File: src/rtl/dmem_arbiter.sv
// Two-port (CPU / debug loader) arbiter onto a single synchronous data memory.
// Define ARB_ROUND_ROBIN_EN for round-robin arbitration; the default is fixed CPU priority.
module dmem_arbiter #(
  parameter int unsigned ADDR_W = 32,
  parameter int unsigned DATA_W = 32
) (
  input  logic              clk,
  input  logic              reset,
  input  logic              c_req,
  input  logic              c_we,
  input  logic [ADDR_W-1:0] c_addr,
  input  logic [DATA_W-1:0] c_wdata,
  output logic [DATA_W-1:0] c_rdata,
  output logic              c_ack,
  output logic              c_stall,
  input  logic              d_req,
  input  logic              d_we,
  input  logic [ADDR_W-1:0] d_addr,
  input  logic [DATA_W-1:0] d_wdata,
  output logic [DATA_W-1:0] d_rdata,
  output logic              d_ack,
  output logic              m_en,
  output logic              m_we,
  output logic [ADDR_W-1:0] m_addr,
  output logic [DATA_W-1:0] m_wdata,
  input  logic [DATA_W-1:0] m_rdata,
  output logic              busy
);

  typedef enum logic [1:0] {
    IDLE   = 2'd0,
    ACCESS = 2'd1,
    RESP   = 2'd2
  } state_t;

  localparam logic PORT_CPU = 1'b0;
  localparam logic PORT_DBG = 1'b1;

  state_t              state_q, state_d;
  logic                lat_id_q, lat_id_d;
  logic                lat_we_q, lat_we_d;
  logic [ADDR_W-1:0]   lat_addr_q, lat_addr_d;
  logic [DATA_W-1:0]   lat_wdata_q, lat_wdata_d;

  logic                m_en_d, m_we_d;
  logic [ADDR_W-1:0]   m_addr_d;
  logic [DATA_W-1:0]   m_wdata_d;
  logic                c_ack_d, d_ack_d, busy_d;

  logic                any_req;
  logic                grant_dbg;

  assign any_req = c_req | d_req;

`ifdef ARB_ROUND_ROBIN_EN
  // Pointer names the preferred port on a tie; it flips to the other port on every grant.
  logic prio_dbg_q;

  assign grant_dbg = d_req & (~c_req | prio_dbg_q);

  always_ff @(posedge clk) begin
    if (reset) begin
      prio_dbg_q <= 1'b0;
    end else if ((state_q == IDLE) && any_req) begin
      prio_dbg_q <= ~grant_dbg;
    end
  end
`else
  assign grant_dbg = d_req & ~c_req;
`endif

  // Next-state, latch and registered-output decode.
  always_comb begin
    state_d     = state_q;
    lat_id_d    = lat_id_q;
    lat_we_d    = lat_we_q;
    lat_addr_d  = lat_addr_q;
    lat_wdata_d = lat_wdata_q;
    m_en_d      = 1'b0;
    m_we_d      = 1'b0;
    m_addr_d    = '0;
    m_wdata_d   = '0;
    c_ack_d     = 1'b0;
    d_ack_d     = 1'b0;

    case (state_q)
      IDLE: begin
        if (any_req) begin
          state_d     = ACCESS;
          lat_id_d    = grant_dbg ? PORT_DBG : PORT_CPU;
          lat_we_d    = grant_dbg ? d_we : c_we;
          lat_addr_d  = grant_dbg ? d_addr : c_addr;
          lat_wdata_d = grant_dbg ? d_wdata : c_wdata;
          m_en_d      = 1'b1;
          m_we_d      = lat_we_d;
          m_addr_d    = lat_addr_d;
          m_wdata_d   = lat_wdata_d;
        end
      end
      ACCESS: begin
        state_d = RESP;
        c_ack_d = (lat_id_q == PORT_CPU);
        d_ack_d = (lat_id_q == PORT_DBG);
      end
      RESP: begin
        state_d = IDLE;
      end
      default: begin
        state_d = IDLE;
      end
    endcase

    busy_d = (state_d != IDLE);
  end

  always_ff @(posedge clk) begin
    if (reset) begin
      state_q     <= IDLE;
      lat_id_q    <= PORT_CPU;
      lat_we_q    <= 1'b0;
      lat_addr_q  <= '0;
      lat_wdata_q <= '0;
      m_en        <= 1'b0;
      m_we        <= 1'b0;
      m_addr      <= '0;
      m_wdata     <= '0;
      c_ack       <= 1'b0;
      d_ack       <= 1'b0;
      busy        <= 1'b0;
    end else begin
      state_q     <= state_d;
      lat_id_q    <= lat_id_d;
      lat_we_q    <= lat_we_d;
      lat_addr_q  <= lat_addr_d;
      lat_wdata_q <= lat_wdata_d;
      m_en        <= m_en_d;
      m_we        <= m_we_d;
      m_addr      <= m_addr_d;
      m_wdata     <= m_wdata_d;
      c_ack       <= c_ack_d;
      d_ack       <= d_ack_d;
      busy        <= busy_d;
    end
  end

  // Memory read data only arrives in the ack cycle, so load data is steered straight through.
  assign c_rdata = (c_ack && !lat_we_q) ? m_rdata : '0;
  assign d_rdata = (d_ack && !lat_we_q) ? m_rdata : '0;

  assign c_stall = c_req & ~c_ack;

endmodule

File: config.mk
export PLATFORM = ihp-sg13g2
export DESIGN_NAME = dmem_arbiter
export DESIGN_NICKNAME = d
export VERILOG_FILES = /design/src/rtl/dmem_arbiter.sv
export SDC_FILE = /design/constraint.sdc
export NUM_CORES = 1
export LEC_CHECK = 0
export BUFFER_PORTS_ARGS = -buffer_cell sg13g2_buf_2
export CAP_MARGIN = 5
export CORE_UTILIZATION = 38
export DETAILED_ROUTE_END_ITERATION = 16
export PLACE_DENSITY = 0.78
export REMOVE_ABC_BUFFERS = 1
export SKIP_LAST_GASP = 1
export SYNTH_ARGS = -nofsm -noshare
export SYNTH_HDL_FRONTEND = slang
export SYNTH_SLANG_ARGS = --single-unit
File: constraint.sdc
create_clock -name clk -period 1.02 [get_ports clk]
set_clock_uncertainty 0.15 [all_clocks]
set_input_delay 0.051 -clock clk [delete_from_list [all_inputs] [get_ports clk]]
set_output_delay 0.051 -clock clk [all_outputs]
set_load 0.005 [all_outputs]
Word level (Yosys, flattened, before mapping) --
Index checks and enable logic that the tools add are counted.
Word-level totals: bits in registers 73, word-level logic and storage cells 38, bits of input ports 166
Cells by class: reductions and logical operators 9, bitwise gates (word level) 9, muxes and demuxes 9, equal/unequal tests 1
Operators by type and width (count):
- 2-to-1 mux 32 bit | 4
- NOT 1 bit | 6
- case mux 2 bit (2 select lines) | 1
- OR reduction 2 bit | 2
- 2-to-1 mux 1 bit | 3
- OR reduction 3 bit | 1
- bitwise AND 1 bit | 2
- == test 2 x 1 -> 1 bit, second input constant | 1
- logical AND 1 bit | 2
- logical NOT 2 bit | 1
- 2-to-1 mux 2 bit | 1
- AND reduction 2 bit | 1
- nonzero test 2 bit | 1
- logical NOT 1 bit | 1
- OR 1 bit | 1

Longest topological paths before layout --
Gate-level depths: netlist of the first run.
depth after elaboration 4, mapped depth 7, gate-level depth less buffers 5

Worst setup path after synthesis of the first run --
OpenSTA, ideal clock, no wires.
kind register to register, start register state_q[1], end register m_wdata[10], clock period less this slack 968 ps, arrival 697 ps, data required time 749 ps, path slack 52 ps, library setup time 121 ps, stages on the path, launching flop included 8, path through dfrbpq_1 nor2_2 o21ai_1 nand2b_1 buf_4 buf_8 buf_8 a21oi_2
On the way: cells in the longest elaborated chain, start to end 3
Ends and longest elaborated chain:
- start, declared | line 39 | state_t state_q, state_d;
- start signal, assigned | line 131 | state_q <= state_d;
- logical NOT 2 bit | line 86 | case (state_q)
- NOT 1 bit (no line)
- OR reduction 3 bit (no line)
- end signal, assigned | line 139 | m_wdata <= m_wdata_d;
- end, declared | line 25 | output logic [DATA_W-1:0] m_wdata,
No other way between the ends. A chain may end at the register's enable or synchronous reset.

Worst setup path in the final report of the first run --
start register c_ack, end output port c_rdata[19]
On the way: cells in the longest elaborated chain, start to end 2
Ends and longest elaborated chain:
- start, declared | line 14 | output logic c_ack,
- start signal, assigned | line 140 | c_ack <= c_ack_d;
- logical AND 1 bit | line 147 | assign c_rdata = (c_ack && !lat_we_q) ? m_rdata : '0;
- 2-to-1 mux 32 bit | line 147
- end, declared | line 13 | output logic [DATA_W-1:0] c_rdata,
No other way between the ends.

==> impl_results.md, run 1 <==
* CTS max path bufs at 2
* Grt peak-use layer: Metal2
* # DRC at 0
* DR pass1 iterations at 4
* Final Cycle Share at 1.19
* Initial antenna violation count at 0
* Initial DRC Count at 630
* Starting density of the core at 0.395
* Max-fanout violation count at 1
* Max-slew violation count at 0
* Static Leak at 347 nW
* Skew-Pair Late Insertion Delay at 0.33 ns
* H-tree lvl count at 4
* Cell row count at 33
* Root cell of the clock tree: buf_4
* Cell area after synthesis at 0.00633 mm^2
* Hold_ws at between 0.05 and 0.06 ns
* Area post-placement at 0.00976 mm^2
* Post-synthesis instance total at 382
* Pwr/cell area at 579 mW/mm^2
* DP Cell Count at 774
* Worst Slack Setup Final at -0.197 ns
* Post-synthesis cell type count at 19
* Pre-CTS setup slack at -0.101 ns
* CP Class: register to primary output
* Crit path max fanout at 6
* Slew @ Worst Pin at ~0.22 ns
* First-pass GRT wire length at 43.5 mm
* Startpoint Class: register
* Post-DR vias/cell at 5.70
* RSZ-0062 raised after global routing: yes
* Metal3 Usage GRT at 0.218
* Max Cap Violations at 0
* Hold Path Class: input pin to register
* Average size of a mapped cell at roughly 17 um^2
* Largest net degree at the start of global routing at 17
* Die Y at 164 um
* Total number of vias at approximately 5400
* Metal4 GRT Util at 0.0240
* Post-route ant nets at 0
* Share of layout cells above drive strength 1 at 0.457
* Final min period at 1.22 ns
* Layout fillers at 463
* Crit path DAT at 1.02 ns
* Post-synthesis register bit count at 73
* Violated checks: max-fanout violations, negative setup slack
* Status: complete, but fails checks
* CTS clk-pin slew, worst paths at 0.03 ns
* Worst EP required at 0.82 ns
* GR Util All Layers at 0.151
* Tapcells at 0
* Number of port buffers at around 300
* Die X at 164 um
* Setup_tns at -13.52 ns
* Worst slew margin at 0.911
* Seq/Total Area, Yosys at 0.565
* IO Pins at 300
* Cell area after layout at 0.0134 mm^2
* Peak VDD IR at 0.00730 V
* Final cell count without fillers at 949
* Metal2 Resource Use GR at 0.381
* Synth warnings at 1
* Antenna cell count at 0
* Nets at ~1100
* Vias in the first global route at 5161
* Final Hold Violating Endpoints at 0
* GP Congestion at slightly above 0.6
* Final wirelength at 33.7 mm
* Core area at between 0.015 and 0.02 mm^2
* Die Footprint at between 0.02 and 0.03 mm^2
* Inserted Clock Buffers at 17
* Core Util, Final at 0.835
* # setup viols final at 132
* Final Total Pwr at 7.76 mW
* Detail-routed net length per standard cell at 35.5 um
* Layout area overhead at 112%
* Endpoint type of the worst setup path: primary output
* CTS tree: done
* HPWL Detailed at 17.5 mm
* Max Fclk at 822 MHz
* Total gr overflow at 0
* Clk sink count at 73
-- power breakdown --
part / internal (mW) / switching [mW]
sequential: 4.09 / 0.0492
combinational: 0.867 / 0.642
clock: 1.20 / 0.917
-- area by class of cell --
type / count / area (um^2) / area share
Clock buffer: 17 / 392 / 0.0292
Clock inverter: 7 / 38.1 / 0.00284
Inverter: 4 / 39.9 / 0.00298
Multi-Input combinational cell: 276 / 2650 / 0.197
Sequential cell: 73 / 3580 / 0.267
Tie cell: 73 / 530 / 0.0395
Timing Repair Buffer: 499 / 6180 / 0.461
-- synth_stat cells --
cell	instances	share of area
nand2b_1	2	0.0029
buf_2	11	0.016
nand3b_1	1	0.0020
nand2_1	129	0.15
a21oi_1	38	0.054
nor2b_1	6	0.0086
o21ai_1	1	0.0014
buf_1	12	0.014
nor2_1	2	0.0023
inv_1	4	0.0034
and2_1	66	0.095
buf_8	4	0.015
tiehi	1	0.0011
a21oi_2	28	0.064
dfrbpq_1	73	0.56
buf_4	1	0.0023
mux2_1	1	0.0029
nor2_2	1	0.0017
nor3_1	1	0.0014
-- per-layer routing --
layer	wire length, um	vias to the layer above	part of all wire
Metal3	13700	464	0.41
Metal1	-	2328	-
Metal5	139	-	0.0041
Metal2	15700	2606	0.46
Metal4	4180	10	0.12
-- sequential cells by signal, indices dropped and copies added (netlist names) --
register,cells
m_addr,32
m_wdata,32
state_q,2
busy,1
c_ack,1
d_ack,1
lat_id_q,1
lat_we_q,1
m_en,1
m_we,1
-- timing repair --
action | in CTS | in global routing
hold buffers | 136 | 0
setup buffers | 12 | 8
endpoints found under the setup margin | 99 | 132
hold endpoints to repair | 71 | 0
gates resized for setup | 67 | 44
pin swaps | 55 | 1
-- final timing paths --
check,start,to,slack [ns],cells after the start
setup / recovery,c_ack$_SDFF_PP0_,c_rdata[19],-0.20,5
hold / removal,c_req,m_addr[17]$_SDFF_PP0_,0.05,5
setup reg to reg,state_q[0]$_SDFF_PP0_,m_addr[16]$_SDFF_PP0_,-0.11,7
hold reg to reg,lat_id_q$_SDFFE_PP0P_,c_ack$_SDFF_PP0_,0.15,1
-- cells by family (layout without fill, tap and decap cells) --
| logic type | count (synthesis) | count (layout) | share of synthesized area |
|---|---|---|---|
| AND/OR/NAND/NOR | 208 | 208 | 0.261 |
| flip-flops | 73 | 73 | 0.565 |
| AO/OA/AOI/OAI | 67 | 67 | 0.120 |
| buffers and inverters | 32 | 527 | 0.0501 |
| other | 1 | 73 | 0.00115 |
| multiplexers | 1 | 1 | 0.00286 |
-- critical path, stage by stage (launching register included) --
cell      delay, ns
dfrbpq_2       0.18
nor2b_2        0.14
buf_1          0.11
buf_8          0.08
and2_1         0.09
buf_2          0.08
-- cell usage in the layout (no fill, tap or decap), drive strengths merged --
master	synthesis	final
mux2	1	1
a21oi	66	66
tiehi	1	73
o21ai	1	1
buf	28	380
and2	66	66
dfrbpq	73	73
nor3	1	1
nand2b	2	2
nor2	3	3
dlygate4sd3	0	136
nand3b	1	1
nor2b	6	6
inv	4	11
nand2	129	129
Power figures use the tool's default switching activity.
==> run 2, diff against run 1 <==
--- a/config.mk
+++ b/config.mk
@@ -8,6 +8,7 @@
 export BUFFER_PORTS_ARGS = -buffer_cell sg13g2_buf_2
 export CAP_MARGIN = 5
 export CORE_UTILIZATION = 38
+export CTS_BUF_LIST = sg13g2_buf_8 sg13g2_buf_16
 export DETAILED_ROUTE_END_ITERATION = 16
 export PLACE_DENSITY = 0.78
 export REMOVE_ABC_BUFFERS = 1
==> run 2 against run 1 <==
Compared with the run above: the run still ends with max-fanout violations, negative setup slack unresolved; clock power grew 64%; via count up 1.5%; power grew 18%; fmax is 0.17% lower; highest routed layer unchanged; design area up 3.6%; largest power group unchanged; worst setup slack got worse by 0.0020 ns; critical path type is now register to register; cell count is 0.11% lower; critical path depth up 2.
==> impl_results.md, run 2 (synthesis gave the netlist of run 1 again) <==
* Net Sw Frac at 0.199 (-0.00795)
* Skew-Pair Late Insertion Delay at 0.29 ns (-0.04 ns)
* Starting density of the core at 0.395 (unchanged)
* GP Congestion at 0.621 (unchanged)
* Final wirelength at 35.2 mm (+4.4%)
* Worst slew margin at 0.924 (+0.0127)
* Peak VDD IR at 0.0145 V (+98%)
* CP delay by family, top: buffers and inverters
* Crit path DAT at 1.23 ns (+0.21 ns)
* Startpoint Class: register
* Max stage delay on crit path at 0.19 ns (about the same)
* HPWL Detailed at 17.5 mm (unchanged)
* NetSw at 1.83 mW (+14%)
* Max-fanout violation count at 1 (unchanged)
* Most common cell on crit path: buf_16
* Static Leak at 336 nW (-3.2%)
* CTS tree: done
* Max-slew violation count at 0 (unchanged)
* Pwr/cell area at 661 mW/mm^2 (+14%)
* Clk sink count at 73 (unchanged)
* IO Pins at 300 (unchanged)
* Critical Path Slowest Stage Cell: dfrbpq_1
* Comb pwr share at 0.170 (-0.024)
* Initial DRC Count at 672 (+6.7%)
* Total number of vias at 5490 (+1.5%)
* Antenna cell count at 0 (unchanged)
* Die Y at 164 um (unchanged)
* RSZ-0062 raised after global routing: yes
* Number of port buffers at 299 (unchanged)
* Max Cap Violations at 0 (unchanged)
* GR Util All Layers at 0.152 (+0.000709)
* Top flop regs: m_addr: 32 flops, m_wdata: 32 flops, state_q: 2 flops
* Final cell count without fillers at 948 (-0.11%)
* Die X at 164 um (unchanged)
* DP Cell Count at 774 (unchanged)
* CP Class: register to register
* Crit path max fanout at 7 (+1)
* Slew @ Worst Pin at 0.191 ns (-0.0318 ns)
* Worst Slack Setup Final at -0.199 ns (-0.00202 ns)
* Hold path depth at 5 (unchanged)
* Endpoint type of the worst setup path: register
* Largest net degree at the start of global routing at 17 (unchanged)
* Share of power burned in registers at 0.451 (-0.082)
* Internal at 7.36 mW (+19%)
* Crit-path cells: nor2_2, o21ai_1, nand2b_2, buf_4, buf_16, buf_16, a21oi_2
* Final min period at 1.22 ns (+0.00202 ns)
* Layout area overhead at 119%
* Clock power frac at 0.379 (+0.106)
* Detail-routed net length per standard cell at 37.1 um (+4.5%)
* Vias in the first global route at 5166 (+0.097%)
* Metal4 WL at 4.45 mm (+6.4%)
* DR pass1 iterations at 4 (unchanged)
* Hold Path Class: input pin to register
* # setup viols final at 133 (+0.76%)
* Cell row count at 33 (unchanged)
* Status: complete, but fails checks
* First-pass GRT wire length at 43.6 mm (+0.43%)
* Worst EP required at 1.03 ns (+0.21 ns)
* Final Hold Violating Endpoints at 0 (unchanged)
* CTS max path bufs at 2 (unchanged)
* R2R depth at 7 (unchanged)
* Violated checks: max-fanout violations, negative setup slack
* Post-DR vias/cell at 5.79 (+1.6%)
* Core Util, Final at 0.865 (+0.0300)
* Max Fclk at 821 MHz (-0.17%)
* Final Cycle Share at 1.19 (+0.00198)
* # DRC at 0 (unchanged)
* CTS clk-pin slew, worst paths at 0.03 ns (about the same)
* Die Footprint at 0.0269 mm^2 (unchanged)
* H-tree lvl count at 4 (unchanged)
* Final Total Pwr at 9.19 mW (+18%)
* Routed length on Metal3 at 14.6 mm (+6.5%)
* Initial antenna violation count at 0 (unchanged)
* Post-route ant nets at 0 (unchanged)
* Most frequent cells in the layout: buf_2 (311), dlygate4sd3_1 (133), nand2_1 (128), tiehi (73), dfrbpq_1 (71)
* Share of layout cells above drive strength 1 at 0.459 (+0.00154)
* Reg2Reg Setup Slack at -0.20 ns (-0.09 ns)
* Core area at 0.0160 mm^2 (unchanged)
* Commonest non-fill, non-tap cell in the layout: buf_2
* Crit path depth at 7 (+2)
* Inserted Clock Buffers at 17 (unchanged)
* Root cell of the clock tree: buf_8
* Total gr overflow at 0 (unchanged)
* Buffers & Inverters on Critical Path at 3 (unchanged)
* Metal2 WL at 16.1 mm (+2.7%)
* Nets at 1109 (-0.090%)
* Tapcells at 0 (unchanged)
==> run 2: layout make-up <==
class / count / area (um^2)
sequential: 73 / 3580
timing repair buffer: 498 / 6300
clock buffer: 17 / 749
tie: 73 / 530
fill: 403 / 2160
multi-input combinational: 276 / 2650
clock inverter: 7 / 38.1
inverter: 4 / 39.9
==> run 2: timing repair <==
item | 4_1_cts | 5_1_grt
hold endpoints to repair | 71 | 0
resized for setup | 68 | 49
hold buffers | 133 | 0
endpoints found under the setup margin | 104 | 133
pin swaps | 55 | 2
setup buffers | 11 | 10
==> run 2: metal layers <==
| metal | global-route usage | vias up | share of wire |
|---|---|---|---|
| Metal5 | 0.00148 | - | 0.0015 |
| Metal4 | 0.0226 | 12 | 0.13 |
| Metal3 | 0.217 | 517 | 0.42 |
| Metal2 | 0.386 | 2634 | 0.46 |
| Metal1 | - | 2327 | - |
==> run 2: power groups by stage <==
stage	clock network [mW]	registers [mW]	logic, mW
2_1_floorplan	0	4.16	0.299
3_3_place_gp	0	4.15	0.775
3_5_place_dp	0	4.15	0.793
4_1_cts	3.40	4.12	1.26
5_1_grt	3.60	4.15	1.64
6_report	3.48	4.14	1.56
==> run 2: metrics by stage <==
| stage | area (um^2) | setup slack (ns) | hold slack [ns] | setup TNS, ns |
|---|---|---|---|---|
| 5_1_grt | 13900 | -0.252 | 0.0665 | -26.57 |
| 6_report | 13900 | -0.199 | 0.0504 | -18.97 |
| 2_1_floorplan | 6560 | -1.00 | -0.0403 | -73.31 |
| 3_3_place_gp | 9760 | -0.0293 | 0.0398 | -0.400 |
| 3_5_place_dp | 9760 | -0.101 | 0.0406 | -2.32 |
| 4_1_cts | 13400 | -0.174 | 0.0261 | -10.88 |
==> run 2: worst paths after layout <==
kind | from | endpoint
worst max-delay path | state_q[1]$_SDFF_PP0_ | m_addr[22]$_SDFF_PP0_
worst min-delay path | c_req | m_addr[27]$_SDFF_PP0_
worst max register to register | state_q[1]$_SDFF_PP0_ | m_addr[22]$_SDFF_PP0_
worst min register to register | lat_id_q$_SDFFE_PP0P_ | c_ack$_SDFF_PP0_
==> run 2: worst min-delay path, cell delays in order <==
cell	delay (ns)
buf_2	0.08
nor2b_1	0.08
buf_2	0.13
nand2_1	0.07
a21oi_2	0.05
==> run 3, diff against run 2 <==
--- a/config.mk
+++ b/config.mk
@@ -7,10 +7,10 @@
 export LEC_CHECK = 0
 export BUFFER_PORTS_ARGS = -buffer_cell sg13g2_buf_2
 export CAP_MARGIN = 5
-export CORE_UTILIZATION = 38
+export CORE_UTILIZATION = 45
 export CTS_BUF_LIST = sg13g2_buf_8 sg13g2_buf_16
 export DETAILED_ROUTE_END_ITERATION = 16
-export PLACE_DENSITY = 0.78
+export PLACE_DENSITY = 0.87
 export REMOVE_ABC_BUFFERS = 1
 export SKIP_LAST_GASP = 1
 export SYNTH_ARGS = -nofsm -noshare
==> constraint.sdc (replaced) <==
create_clock -name clk -period 1.5 [get_ports clk]
set_clock_uncertainty 0.15 [all_clocks]
set_input_delay 0.075 -clock clk [delete_from_list [all_inputs] [get_ports clk]]
set_output_delay 0.075 -clock clk [all_outputs]
set_load 0.005 [all_outputs]
==> run 3 against run 2 <==
Compared with the run above: the run ends with max-fanout violations unresolved; largest cell class unchanged; first-iteration DRC count down 40%; sequential power is 32% lower; sequential share of layout area increased by 2.4 points; design area shrank 8.7%; hold slack worse by 0.011 ns; fmax shrank 17%; via count down 4.0%; non-clock buffer count down 18; count of clock-buffer cells in the layout stayed put; flip-flop and latch count stayed put; utilization is 5.0 points higher; critical path depth shrank 1.
==> impl_results.md, run 3 (synthesis gave the netlist of run 1 again) <==
* Endpoint type of the worst setup path: register
* GR Util All Layers at 0.181 (+0.0296)
* Worst Slack Setup Final at 0.0387 ns (+0.237 ns)
* Final Total Pwr at 6.01 mW (-35%)
* Core area at 0.0138 mm^2 (-14%)
* Worst EP required at 1.52 ns (+0.49 ns)
* Crit path max fanout at 8 (+1)
* Reg2Reg Setup Slack at 0.04 ns (+0.24 ns)
* Die Footprint at 0.0236 mm^2 (-12%)
* CTS tree: done
* # DRC at 0 (unchanged)
* CP Class: register to register
* Die Y at 154 um (-6.4%)
* Total number of vias at 5268 (-4.0%)
* Most frequent cells in the layout: buf_2 (303), dlygate4sd3_1 (135), nand2_1 (129), dfrbpq_1 (73), tiehi (73)
* Max Fclk at 684 MHz (-17%)
* Layout area overhead at 100%
* Number of port buffers at 299 (unchanged)
* Static Leak at 244 nW (-27%)
* Final cell count without fillers at 930 (-1.9%)
* Cell row count at 31 (-6.1%)
* Final Cycle Share at 0.974 (-0.221)
* Startpoint Class: register
* Routed length on Metal3 at 14.4 mm (-1.6%)
* CP delay by family, top: buffers and inverters
* Largest net degree at the start of global routing at 17 (unchanged)
* Skew-Pair Late Insertion Delay at 0.29 ns (about the same)
* CTS max path bufs at 2 (unchanged)
* Root cell of the clock tree: buf_8
* Commonest non-fill, non-tap cell in the layout: buf_2
* Initial DRC Count at 400 (-40%)
* Max stage delay on crit path at 0.41 ns (+0.22 ns)
* Nets at 1091 (-1.6%)
* Pre-CTS setup slack at 0.220 ns (+0.321 ns)
* Comb pwr share at 0.141 (-0.029)
* Final Hold Violating Endpoints at 0 (unchanged)
* # setup viols final at 0 (-100%)
* Slew @ Worst Pin at 0.226 ns (+0.0345 ns)
* Internal at 4.85 mW (-34%)
* Hold Path End: m_wdata[29]$_SDFF_PP0_
* Antenna cell count at 0 (unchanged)
* HPWL Detailed at 17.2 mm (-1.8%)
* Total gr overflow at 0 (unchanged)
* Core Util, Final at 0.916 (+0.0505)
* GP Congestion at 0.612 (-1.5%)
* Max Cap Violations at 0 (unchanged)
* Net Sw Frac at 0.193 (-0.00629)
* Status: complete, but fails checks
* Top flop regs: m_addr: 32 flops, m_wdata: 32 flops, state_q: 2 flops
* Tapcells at 0 (unchanged)
* Starting density of the core at 0.458 (+0.0630)
* Metal2 WL at 14.0 mm (-13%)
* Peak VDD IR at 0.00765 V (-47%)
* DP Cell Count at 768 (-0.78%)
* Violated checks: max-fanout violations
* Clock power frac at 0.391 (+0.012)
* Max-slew violation count at 0 (unchanged)
* Detail-routed net length per standard cell at 34.6 um (-6.8%)
* Metal4 WL at 3.74 mm (-16%)
* Buffers & Inverters on Critical Path at 2 (-1)
* Post-route ant nets at 0 (unchanged)
* Final min period at 1.46 ns (+0.243 ns)
* Pwr/cell area at 474 mW/mm^2 (-28%)
* Max-fanout violation count at 1 (unchanged)
* Crit-path cells: nor2_2, o21ai_1, nand2b_2, buf_2, a21oi_1, dlygate4sd3_1
* Final wirelength at 32.2 mm (-8.5%)
* Hold Path Class: input pin to register
* Crit path DAT at 1.48 ns (+0.25 ns)
* Share of power burned in registers at 0.468 (+0.017)
* Clk sink count at 73 (unchanged)
* DR pass1 iterations at 5 (+1)
* Inserted Clock Buffers at 17 (unchanged)
* Die X at 154 um (-6.4%)
* H-tree lvl count at 4 (unchanged)
* Vias in the first global route at 5342 (+3.4%)
* R2R depth at 6 (-1)
* CTS clk-pin slew, worst paths at 0.03 ns (about the same)
* Worst slew margin at 0.910 (-0.0138)
* IO Pins at 300 (unchanged)
* Hold path depth at 5 (unchanged)
* NetSw at 1.16 mW (-37%)
* Critical Path Slowest Stage Cell: dlygate4sd3_1
* Post-DR vias/cell at 5.66 (-2.2%)
* Share of layout cells above drive strength 1 at 0.384 (-0.0750)
* Worst Hold Launch: c_req
* FF-to-FF End: m_addr[19]$_SDFF_PP0_
* First-pass GRT wire length at 45.4 mm (+4.0%)
* Initial antenna violation count at 0 (unchanged)
* R2R Path Start: state_q[0]$_SDFF_PP0_
-- run 3: cell types whose count changed in the layout (fill, tap and decap cells not counted), sizes merged --
cell         change
dlygate4sd3      +2
buf             -20
-- run 3: how the worst max path moves through the flow --
stage / from / end / slack, ns / cells past startpoint
3_3_place_gp: state_q[1]$_SDFF_PP0_ / m_addr[20]$_SDFF_PP0_ / 0.27 / 6
3_5_place_dp: state_q[1]$_SDFF_PP0_ / m_addr[14]$_SDFF_PP0_ / 0.22 / 6
6_report: state_q[0]$_SDFF_PP0_ / m_addr[19]$_SDFF_PP0_ / 0.04 / 6
5_1_grt: state_q[1]$_SDFF_PP0_ / m_addr[19]$_SDFF_PP0_ / -0.01 / 6
2_1_floorplan: d_req / lat_we_q$_SDFFE_PP0P_ / -0.54 / 4
4_1_cts: c_ack$_SDFF_PP0_ / c_rdata[25] / 0.007 / 5
-- run 3: area by class of cell --
type	instances	area (um^2)
Timing Repair Buffer	480	5310
Sequential cell	73	3580
Multi-Input combinational cell	276	2450
Fill cell	298	1160
Clock buffer	17	749
Tie cell	73	530
Clock inverter	7	38.1
Inverter	4	21.8
-- run 3: stage by stage --
stage / hold slack, ns / TNS, ns / instance area (um^2)
after global routing: 0.0452 / -0.0136 / 12700
after detailed placement: 0.0665 / 0 / 9640
after floorplan: -0.0163 / -32.42 / 6560
final: 0.0396 / 0 / 12700
after global placement: 0.0645 / 0 / 9640
after CTS: 0.000628 / 0 / 12600
-- run 3: power by group through the flow --
stage	sequential, mW	combinational (mW)	clock, mW
floorplan	2.83	0.203	0
global placement	2.82	0.507	0
detailed placement	2.82	0.521	0
CTS	2.80	0.745	2.29
global route	2.82	0.890	2.44
finish	2.82	0.846	2.35
-- run 3: metal layers --
layer,track usage,share of wire
Metal5,0,0.0013
Metal2,0.429,0.44
Metal3,0.279,0.45
Metal4,0.0399,0.12
-- run 3: timing repair --
action / CTS / global route
endpoints found under the hold margin: 71 / 0
setup buffers: 0 / 3
gates resized for setup: 0 / 4
setup endpoints to repair: 0 / 44
hold buffers: 135 / 0
-- run 3: worst reg2reg max path, stage by stage, from the launching register on --
cell and delay (ns):
dfrbpq_1 0.19, nor2_2 0.09, o21ai_1 0.11, nand2b_2 0.16, buf_2 0.14, a21oi_1 0.09
dlygate4sd3_1 0.41
